<file path="config.mk">
export PLATFORM = asap7
export DESIGN_NAME = vga_pattern_sequencer
export DESIGN_NICKNAME = d
export VERILOG_FILES = /design/src/rtl/vga_pattern_sequencer_pkg.sv /design/src/rtl/vga_pattern_sequencer_btn_sync_edge.sv /design/src/rtl/vga_pattern_sequencer.sv
export SDC_FILE = /design/constraint.sdc
export NUM_CORES = 1
export LEC_CHECK = 0
export BUFFER_PORTS_ARGS = -buffer_cell BUFx2_ASAP7_75t_R
export CORE_MARGIN = 1.2
export CORE_UTILIZATION = 45
export CORNER = BC
export CTS_CLUSTER_SIZE = 40
export DETAILED_ROUTE_END_ITERATION = 10
export PLACE_DENSITY_LB_ADDON = 0.25
export SYNTH_ARGS = -nofsm -noshare
export SYNTH_HDL_FRONTEND = slang
export SYNTH_HIERARCHICAL = 1
export SYNTH_MINIMUM_KEEP_SIZE = 0
export SYNTH_SLANG_ARGS = --single-unit
</file>
<file path="constraint.sdc">
# times in ps, capacitances in fF
create_clock -name clk -period 282 [get_ports clk]
set_input_delay 42.3 -clock clk [delete_from_list [all_inputs] [get_ports clk]]
set_output_delay 42.3 -clock clk [all_outputs]
set_load 0.5 [all_outputs]
</file>
<file path="src/rtl/vga_pattern_sequencer_pkg.sv">
// ----------------------------------------------------------------------------
// vga_seq_pkg
// Shared definitions for the VGA pattern sequencer:
//   - mode_e       : 2-bit pattern mode encoding (SOLID, BARS, CHECKER, CYCLE)
//   - BLACK        : colour driven outside the visible region
//   - nextMode()   : mode advance order, wrapping CYCLE back to SOLID
//   - barColour()  : maps a 3-bit colour-bar index to a 12-bit RGB value
// No ports; imported by the sequencer top.
// ----------------------------------------------------------------------------
package vga_seq_pkg;

  typedef enum logic [1:0] {
    MODE_SOLID   = 2'd0,
    MODE_BARS    = 2'd1,
    MODE_CHECKER = 2'd2,
    MODE_CYCLE   = 2'd3
  } mode_e;

  localparam logic [11:0] BLACK = 12'h000;

  // Modes are visited in encoding order; the last one wraps to the first.
  function automatic mode_e nextMode(input mode_e current);
    case (current)
      MODE_SOLID:   return MODE_BARS;
      MODE_BARS:    return MODE_CHECKER;
      MODE_CHECKER: return MODE_CYCLE;
      default:      return MODE_SOLID;
    endcase
  endfunction

  // Each bar index bit switches one colour channel fully on or off, giving
  // the classic eight-bar sequence black, blue, green, cyan, red, ... white.
  function automatic logic [11:0] barColour(input logic [2:0] barIndex);
    return {{4{barIndex[2]}}, {4{barIndex[1]}}, {4{barIndex[0]}}};
  endfunction

endpackage

</file>
<file path="src/rtl/vga_pattern_sequencer_btn_sync_edge.sv">
// ----------------------------------------------------------------------------
// btn_sync_edge
// Brings an asynchronous push-button into the clock domain with a two-flop
// synchroniser and produces a single-cycle pulse on each rising edge.
// Reusable for any board button.
// Ports:
//   clk      - system clock
//   reset    - asynchronous, active-high reset
//   btn_i    - raw asynchronous button level
//   pulse_o  - one-cycle pulse per synchronised rising edge
// ----------------------------------------------------------------------------
module btn_sync_edge (
  input  logic clk,
  input  logic reset,
  input  logic btn_i,
  output logic pulse_o
);

  logic syncMeta_q;
  logic syncOut_q;
  logic syncPrev_q;

  // Two synchroniser stages followed by one history flop for edge detection.
  always_ff @(posedge clk or posedge reset) begin
    if (reset) begin
      syncMeta_q <= 1'b0;
      syncOut_q  <= 1'b0;
      syncPrev_q <= 1'b0;
    end else begin
      syncMeta_q <= btn_i;
      syncOut_q  <= syncMeta_q;
      syncPrev_q <= syncOut_q;
    end
  end

  // Only the synchronised level is compared, never the metastable stage.
  assign pulse_o = syncOut_q & ~syncPrev_q;

endmodule

</file>
<file path="src/rtl/vga_pattern_sequencer.sv">
// ----------------------------------------------------------------------------
// vga_pattern_sequencer
// Frame-synchronous test-pattern generator placed between vga_sync and the
// board RGB pins. Mode changes and switch-colour captures happen only at frame
// boundaries, so a frame never shows a mix of two patterns. The pixel colour
// is registered and the syncs are delayed by one cycle to stay aligned.
// Ports:
//   clk, reset        - system clock, asynchronous active-high reset
//   sw[11:0]          - user colour {R,G,B}, captured at frame boundaries
//   btn_next          - asynchronous button, each press requests next mode
//   hsync_in,vsync_in - retrace pulses from vga_sync (active high)
//   video_on          - visible-region flag
//   pixel_x, pixel_y  - current pixel coordinates
//   hsync, vsync      - syncs delayed one cycle
//   rgb[11:0]         - registered pixel colour
//   mode[1:0]         - current pattern mode
//   frame_tick        - one-cycle pulse at each frame boundary
// ----------------------------------------------------------------------------
module vga_pattern_sequencer
  import vga_seq_pkg::*;
#(
  parameter int FRAMES_PER_STEP = 30,
  parameter int CHECK_BIT       = 5
) (
  input  logic        clk,
  input  logic        reset,
  input  logic [11:0] sw,
  input  logic        btn_next,
  input  logic        hsync_in,
  input  logic        vsync_in,
  input  logic        video_on,
  input  logic [9:0]  pixel_x,
  input  logic [9:0]  pixel_y,
  output logic        hsync,
  output logic        vsync,
  output logic [11:0] rgb,
  output logic [1:0]  mode,
  output logic        frame_tick
);

  localparam logic [7:0] STEP_LAST = 8'(FRAMES_PER_STEP - 1);

  mode_e       mode_q, mode_d;
  logic [11:0] colourReg_q, colourReg_d;
  logic [11:0] cycleColour_q, cycleColour_d;
  logic [7:0]  frameCnt_q, frameCnt_d;
  logic        pending_q, pending_d;

  logic        hsync_q;
  logic        vsync_q;
  logic        frameTick_q;
  logic [11:0] rgb_q;

  logic        btnPulse;
  logic        advance;
  logic [11:0] pattern;
  logic        unusedPixelBits;

  btn_sync_edge u_btnNext (
    .clk     (clk),
    .reset   (reset),
    .btn_i   (btn_next),
    .pulse_o (btnPulse)
  );

  // Frame state register: everything that may only change on a frame tick.
  always_ff @(posedge clk or posedge reset) begin
    if (reset) begin
      mode_q        <= MODE_SOLID;
      colourReg_q   <= BLACK;
      cycleColour_q <= BLACK;
      frameCnt_q    <= 8'd0;
      pending_q     <= 1'b0;
    end else begin
      mode_q        <= mode_d;
      colourReg_q   <= colourReg_d;
      cycleColour_q <= cycleColour_d;
      frameCnt_q    <= frameCnt_d;
      pending_q     <= pending_d;
    end
  end

  // A press coinciding with the boundary is consumed there, so the pending
  // flag is only set by presses arriving between boundaries. Any number of
  // presses in one frame collapse into a single advance.
  assign advance = frameTick_q & (pending_q | btnPulse);

  // Next-state logic for mode, captured colour and the CYCLE colour stepper.
  always_comb begin
    mode_d        = mode_q;
    colourReg_d   = colourReg_q;
    cycleColour_d = cycleColour_q;
    frameCnt_d    = frameCnt_q;
    pending_d     = pending_q;

    if (frameTick_q) begin
      colourReg_d = sw;

      if (mode_q == MODE_CYCLE) begin
        if (frameCnt_q == STEP_LAST) begin
          frameCnt_d    = 8'd0;
          cycleColour_d = cycleColour_q + 12'd1;
        end else begin
          frameCnt_d = frameCnt_q + 8'd1;
        end
      end

      if (advance) begin
        mode_d    = nextMode(mode_q);
        pending_d = 1'b0;
        // Entering CYCLE restarts the stepper from the current switches.
        if (mode_q == MODE_CHECKER) begin
          frameCnt_d    = 8'd0;
          cycleColour_d = sw;
        end
      end
    end else if (btnPulse) begin
      pending_d = 1'b1;
    end
  end

  // Pattern mux, evaluated from this cycle's pixel coordinates.
  always_comb begin
    pattern = BLACK;
    case (mode_q)
      MODE_SOLID:   pattern = colourReg_q;
      MODE_BARS:    pattern = barColour(pixel_x[8:6]);
      MODE_CHECKER: pattern = (pixel_x[CHECK_BIT] ^ pixel_y[CHECK_BIT])
                              ? ~colourReg_q : colourReg_q;
      MODE_CYCLE:   pattern = cycleColour_q;
      default:      pattern = BLACK;
    endcase
  end

  // Output stage and frame-boundary detector. The delayed vsync doubles as
  // the history bit for the rising-edge detector, so frame_tick lands one
  // cycle after vsync_in rises.
  always_ff @(posedge clk or posedge reset) begin
    if (reset) begin
      rgb_q       <= BLACK;
      hsync_q     <= 1'b0;
      vsync_q     <= 1'b0;
      frameTick_q <= 1'b0;
    end else begin
      rgb_q       <= video_on ? pattern : BLACK;
      hsync_q     <= hsync_in;
      vsync_q     <= vsync_in;
      frameTick_q <= vsync_in & ~vsync_q;
    end
  end

  // Only a few coordinate bits steer the patterns.
  assign unusedPixelBits = ^{pixel_x, pixel_y};

  assign hsync      = hsync_q;
  assign vsync      = vsync_q;
  assign rgb        = rgb_q;
  assign mode       = mode_q;
  assign frame_tick = frameTick_q;

endmodule

</file>
Word-level counts from Yosys, hierarchy flattened
Cells that the tools add are included.
{"block": "totals", "ff_bits": 53, "latch_bits": 0, "ramBits": 0, "rom_bits": 0, "in_bits": 38, "mem_count": 0}
{"block": "op_classes", "n_addsub": 2, "mul": 0, "div": 0, "order_cmp": 0, "n_eq_ne": 5, "n_shift": 0, "mux": 15, "bitwise": 8, "n_reduce_logical": 4}
{"op": "$mux 12", "n": 6}
{"op": "$pmux 12 s4", "n": 1}
{"op": "$mux 8", "n": 4}
{"op": "$add 12x1->12 const B", "n": 1}
{"op": "$not 12->12", "n": 1}
{"op": "$add 8x1->8 const B", "n": 1}
{"op": "$eq 8x5->1 const B", "n": 1}
{"op": "$pmux 2 s3", "n": 1}
{"op": "$eq 2x2->1 const B", "n": 2}
{"op": "$reduce_and 2->1", "n": 2}
{"op": "$and 1x1->1", "n": 3}
{"op": "$mux 1", "n": 3}
{"op": "$eq 2x1->1 const B", "n": 1}
{"op": "$logic_not 2->1", "n": 1}
{"op": "$ne 2x1->1 const B", "n": 1}
{"op": "$not 1->1", "n": 2}
{"op": "$reduce_bool 2->1", "n": 1}
{"op": "$or 1x1->1", "n": 1}
{"op": "$xor 1x1->1", "n": 1}

Depth between registers and ports, before layout
Gate-level depths: netlist (run 1).
{"block": "logic_depth", "word_depth": 6, "depth_mapped": 8, "ltp_nobuf": 7}

Hierarchy
Netlist (run 1), hierarchy kept.
{"mod": "vga_pattern_sequencer", "instances": 1, "cells_per_inst": 281, "area_per_inst_um2": 41.684}
{"mod": "btn_sync_edge", "instances": 1, "cells_per_inst": 8, "area_per_inst_um2": 1.502}

Worst setup path before layout (run 1)
OpenSTA, ideal clock, no wires.
{"block": "synth_path", "kind": "register -> register", "from": "register mode_q[1], in the netlist mode[1]", "to": "register frameCnt_q[7]", "setup_ps": 14.6, "arrival_time_ps": 195.9, "required_ps": 267.4, "slack_ps": 71.5, "stages_incl_launch_ff": 7, "n_path_buf": 1, "synth_period_minus_slack_ps": 210.5, "cell_sequence": "DFFASRHQNx1 > BUFx6f > OR5x1 > OR2x2 > OR5x1 > XOR2x2 > AND2x4"}
{"block": "synth_between", "elab_chain_cells": 4}
{"item": "start, declared", "line": "vga_pattern_sequencer.sv:43", "source": "mode_e mode_q, mode_d;"}
{"item": "start signal, assigned", "line": "vga_pattern_sequencer.sv:75", "source": "mode_q <= mode_d;"}
{"item": "$eq 2x2->1", "line": "vga_pattern_sequencer.sv:99", "source": "if (mode_q == MODE_CYCLE) begin"}
{"item": "$mux 8", "line": "vga_pattern_sequencer.sv:99"}
{"item": "$mux 8", "line": "vga_pattern_sequencer.sv:112", "source": "if (mode_q == MODE_CHECKER) begin"}
{"item": "$mux 8 *", "line": "vga_pattern_sequencer.sv:108", "source": "if (advance) begin"}
{"item": "end signal, assigned", "line": "vga_pattern_sequencer.sv:78", "source": "frameCnt_q <= frameCnt_d;"}
{"item": "end, declared", "line": "vga_pattern_sequencer.sv:46", "source": "logic [7:0] frameCnt_q, frameCnt_d;"}
Every way passes the cells marked *; elsewhere a longest branch is shown, timed or not.
A chain may end at the register's enable or synchronous reset.

Final worst setup path (run 1)
{"block": "layout_path", "from": "register frameTick_q, in the netlist frame_tick", "to": "output frame_tick"}
{"item": "start, declared", "line": "vga_pattern_sequencer.sv:51", "source": "logic frameTick_q;"}
{"item": "start signal, assigned", "line": "vga_pattern_sequencer.sv:148", "source": "frameTick_q <= vsync_in & ~vsync_q;"}
{"item": "end, declared", "line": "vga_pattern_sequencer.sv:38", "source": "output logic frame_tick"}
No word-level cell between the ends.

==> metrics, run 1 <==
status=complete, no violations; Die Span Y=12.2 um; Area Overhead vs Synth=16.0%; DIE AREA=149 um^2; CTS sink count=53; CTS clk-pin slew, worst paths=35 ps; Critical Path Stages=3; Tmin final=259 ps; Crit Path Max Fanout=42; HP Class=primary input to async pin; CTS Buf Count=5; via/cell ratio=6.48; pin count of the biggest net entering global routing=51; Worst Reg-to-Reg Cells=5; slowest CP cell=DFFASRHQNx1; setup tns final=0 ps; reg-to-reg startpoint=frameCnt_q[3]; post-route ant nets=0; wire per inst=1.64 um; number of port buffers=39; Slew headroom=0.599; fmax=3850 MHz; fin. max-slew vios=0; Post-Syn Area=43.2 um^2; crit path capture=frame_tick; Setup crit start=frame_tick; endpoint type of the worst setup path=output port; Worst path max stage delay=58 ps; YS warnings=33; Starting Density=0.470; postcts setup bufs=0; register area share after synthesis=0.465; critical path class=register to output port; I/O pins=55; routed wire length=732 um; fillers=478; worst skew pair latency=43 ps; clk_skew=5.38 ps; Netlist cell types=36; GRT Util Overall=0.0602; drt initial violations=116; Lkg Pwr=0.0217 uW; design area=50.1 um^2; share of cells above drive strength 1=0.265; RSZ-0062 raised after global routing=false; DP Wirelength=553 um; Synth Area per Inst=0.149 um^2; Core Rows=35; layout net count=415; CP top delay family=buffers and inverters; register area=20.1 um^2; VDD IR max=0.00661 V; die width=12.2 um; Final period util=0.920; Worst Setup Start Kind=register; # diodes=0; htree depth=2; pwr dens=19900 nW/um^2; slack of the worst reg-to-reg path=50 ps; Synth Instances=289; DRC viols=0; first-pass GRT wire length=1190 um; CP required=240 ps; CP Data Arrival Time=217 ps; core area=91.9 um^2; Top FF cell, synth=DFFASRHQNx1; vias post-DR=2898; vias in the first global route=2517; CP cell instances=BUFx3 > INVx2 > BUFx2; reg2reg end=cycleColour_q[11]; maxcap violations=0; footprint of the multi-input gates=19.7 um^2; GPL Wtd Cong=0.531; Longest Clk Path Bufs=2; CTS root buf=BUFx2; drt first pass iters=4; Final Hold Viols=0; placed inst area=49.2 um^2; CTS tree=done; overflow left after global routing=0; Crit path buffers/inverters=3; register bit total from synthesis=53; worst-margin pin slew=128 ps; Post-synth ARST share=1.00; count of final setup violators=0
## tightest hold or removal path: stages
cell,delay [ps]
BUFx2,10
BUFx2,13
INVx1,10
## synth_stat cells, drive strengths merged, types with 7 or more instances
library cell  number  share of area
DFFASRHQN         53           0.47
INV               38          0.040
NAND2             24          0.049
AO21              22          0.045
BUF               19          0.038
AOI21             17          0.046
OA21              16          0.038
OAI22             16          0.054
AO221             11          0.037
OR4                9          0.022
AND2               8          0.019
NOR2               8          0.016
OR3                7          0.014
## worst min path at each step
stage                          from  depth (start not counted)  slack (ps)                   end
2_1_floorplan  u_btnNext/syncMeta_q                          1          31   u_btnNext/syncOut_q
3_3_place_gp   u_btnNext/syncMeta_q                          1          31   u_btnNext/syncOut_q
3_5_place_dp   u_btnNext/syncMeta_q                          1          32   u_btnNext/syncOut_q
4_1_cts                       reset                          3           4  u_btnNext/syncMeta_q
5_1_grt                       reset                          3           3   u_btnNext/syncOut_q
6_report                      reset                          3           5  u_btnNext/syncPrev_q
## routing by layer
| metal | routed length (um) | vias up | track usage |
|---|---|---|---|
| M1 | - | 1127 | - |
| M2 | 299 | 1602 | 0.145 |
| M3 | 350 | 145 | 0.115 |
| M4 | 56 | 24 | 0.0168 |
| M5 | 25 | 0 | 0.0181 |
| M6 | 0 | 0 | 0 |
| M7 | 0 | - | 0 |
## logic make-up after synthesis
family,share of synthesized area
compound gates,0.270
flops,0.465
other cells,0.00203
xor+xnor,0.0260
buf+inv,0.0777
simple gates,0.159
## power by group
part	total, uW	switching (uW)	internal [uW]	leakage, uW
clock network	131	87.6	42.9	0.000435
registers	442	85.8	356	0.00612
logic	427	227	200	0.0151
total	1000	401	599	0.0217
## cells in the final DEF, fill, tap and decap left out, drive strengths merged
master     Yosys  final
OA21          16     16
AO22           4      4
AO211          1      1
AOI21         17     17
AOI22          2      2
OR3            7      7
AO21          22     22
OR4            9      9
AO32           3      3
INV           38     39
AO221         11     11
OR2            5      5
AND3           5      5
TIEHI          2     53
NOR2           8      8
BUF           19     55
OR5            5      5
NAND2         24     24
OAI22         16     16
XOR2           3      3
AND2           8      8
OAI21          3      3
XNOR2          4      4
AOI211         1      1
OA211          2      2
DFFASRHQN     53     53
NOR3           1      1
## repair_timing
action	4_1_cts	5_1_grt
endpoints found under the setup margin	0	1
resized for setup	0	1
endpoints found under the hold margin	6	0
hold buffers	4	0
## through the flow
step / total power [uW] / utilization / hold WS [ps] / setup WS (ps) / instances
finish: 1000 / 0.546 / 5.09 / 22.6 / 447
global route: 1040 / 0.546 / 2.79 / 15.4 / 447
CTS: 1000 / 0.545 / 3.93 / 13.6 / 447
detailed placement: 877 / 0.535 / 31.8 / 58.6 / 436
global placement: 872 / 0.535 / 31.5 / 59.3 / 436
floorplan: 812 / - / 30.8 / 71.5 / 340
## cell type report
| type | count | share of cell area |
|---|---|---|
| multi-input combinational | 177 | 0.392 |
| timing repair buffer | 49 | 0.0730 |
| sequential | 53 | 0.401 |
| tie | 53 | 0.0463 |
| clock buffer | 6 | 0.0108 |
| clock inverter | 1 | 0.00175 |
| tap | 70 | 0.0407 |
| inverter | 38 | 0.0343 |
## registers in the layout, indices dropped and copies added, names as in the netlist
signal	cells
colourReg_q	12
cycleColour_q	12
frameCnt_q	8
frame_tick	1
hsync	1
mode	2
pending_q	1
rgb	12
u_btnNext/syncMeta_q	1
u_btnNext/syncOut_q	1
u_btnNext/syncPrev_q	1
vsync	1
Note: power is estimated with default switching activity, not from simulation.
==> run 2: changes to the inputs <==
Settings changed: RECOVER_POWER set to 50.
==> metrics, run 2 (synthesis results as in run 1) <==
DP Wirelength=553 um; via/cell ratio=6.43; fin. max-slew vios=0; CTS tree=done; Final Hold Viols=0; vias in the first global route=2517; Area Overhead vs Synth=16.0%; HP Class=primary input to async pin; vias post-DR=2872; pin count of the biggest net entering global routing=51; post-route ant nets=0; number of port buffers=39; reg-to-reg startpoint=frameCnt_q[3]; CTS clk-pin slew, worst paths=35 ps; share of cells above drive strength 1=0.265; Core Rows=35; count of final setup violators=0; maxcap violations=0; die width=12.2 um; DIE AREA=149 um^2; Crit Path Max Fanout=42; Starting Density=0.470; worst-margin pin slew=168 ps; CTS root buf=BUFx2; Setup crit start=frame_tick; CTS Buf Count=5; drt first pass iters=4; Worst Setup Start Kind=register; postcts setup bufs=0; CP required=240 ps; worst skew pair latency=43 ps; setup tns final=0 ps; status=complete, no violations; Longest Clk Path Bufs=2; drt initial violations=117; critical path class=register to output port; Worst Setup Slack, final=23.0 ps; CTS sink count=53; Final period util=0.918; Die Span Y=12.2 um; GPL Wtd Cong=0.531; pwr dens=20000 nW/um^2; Lkg Pwr=0.0216 uW; most frequent cells in the layout=DFFASRHQNx1, TIEHIx1, BUFx2, INVx1, NAND2x1; # diodes=0; DP Worst Slack=58.6 ps; CP Data Arrival Time=217 ps; htree depth=2; core area=91.9 um^2; layout net count=415; fmax=3860 MHz; routed wire length=731 um; I/O pins=55; DRC viols=0; clk_skew=5.48 ps; GRT Util Overall=0.0602; endpoint type of the worst setup path=output port; overflow left after global routing=0; wire per inst=1.64 um; Slew headroom=0.476; Tmin final=259 ps; RSZ-0062 raised after global routing=false; first-pass GRT wire length=1190 um; VDD IR max=0.00661 V
[run 2: changes by cell type in the layout (fill, tap and decap cells not counted)]
cell / delta
BUFx2: +1
BUFx3: -1
[run 2: per-layer routing]
metal / vias up / global-route usage / wire, um
M7: - / 0 / 0
M6: 0 / 0 / 0
M5: 0 / 0.0181 / 25
M4: 25 / 0.0168 / 54
M3: 136 / 0.115 / 348
M2: 1584 / 0.145 / 302
M1: 1127 / - / -
[run 2: timing repair]
| item | CTS | global route |
|---|---|---|
| resized for setup | 0 | 1 |
| endpoints found under the hold margin | 6 | 0 |
| setup endpoints to repair | 0 | 1 |
| hold buffers | 4 | 0 |
[run 2: worst paths after layout]
check | end | slack, ps | cells past startpoint
min | u_btnNext/syncMeta_q | 4 | 3
min reg2reg | u_btnNext/syncOut_q | 32 | 1
min in group clk | u_btnNext/syncMeta_q | 6 | 2
max | frame_tick | 23 | 3
max reg2reg | cycleColour_q[11] | 50 | 5
max in group asynchronous | rgb[10] | 188 | 4
[run 2: layout make-up]
cell class	instances	area, um^2
clock buffer	6	0.539
clock inverter	1	0.0875
fill	478	41.8
inverter	38	1.72
multi-input combinational	177	19.7
sequential	53	20.1
tap	70	2.04
tie	53	2.32
timing repair buffer	49	3.65
[run 2: metrics by stage]
stage                util  instance area [um^2]  cells  total power, uW  hold slack [ps]
floorplan               -                  45.4    340              812             30.8
finish              0.545                  50.1    447             1000             4.44
global route        0.545                  50.1    447             1040             2.79
detailed placement  0.535                  49.2    436              877             31.8
CTS                 0.545                  50.1    447             1000             3.93
global placement    0.535                  49.2    436              872             31.5
[run 2: worst max-delay path, cell delays in order, from the launching register on]
cell and delay, ps:
DFFASRHQNx1 58, BUFx3 43, INVx2 34, BUFx2 20
[run 2: power by group]
part / switching [uW] / total [uW] / leakage [uW] / internal [uW]
clock network: 88.5 / 131 / 0.000435 / 42.9
registers: 85.8 / 442 / 0.00612 / 356
logic: 227 / 426 / 0.0151 / 200
total: 401 / 1000 / 0.0216 / 599
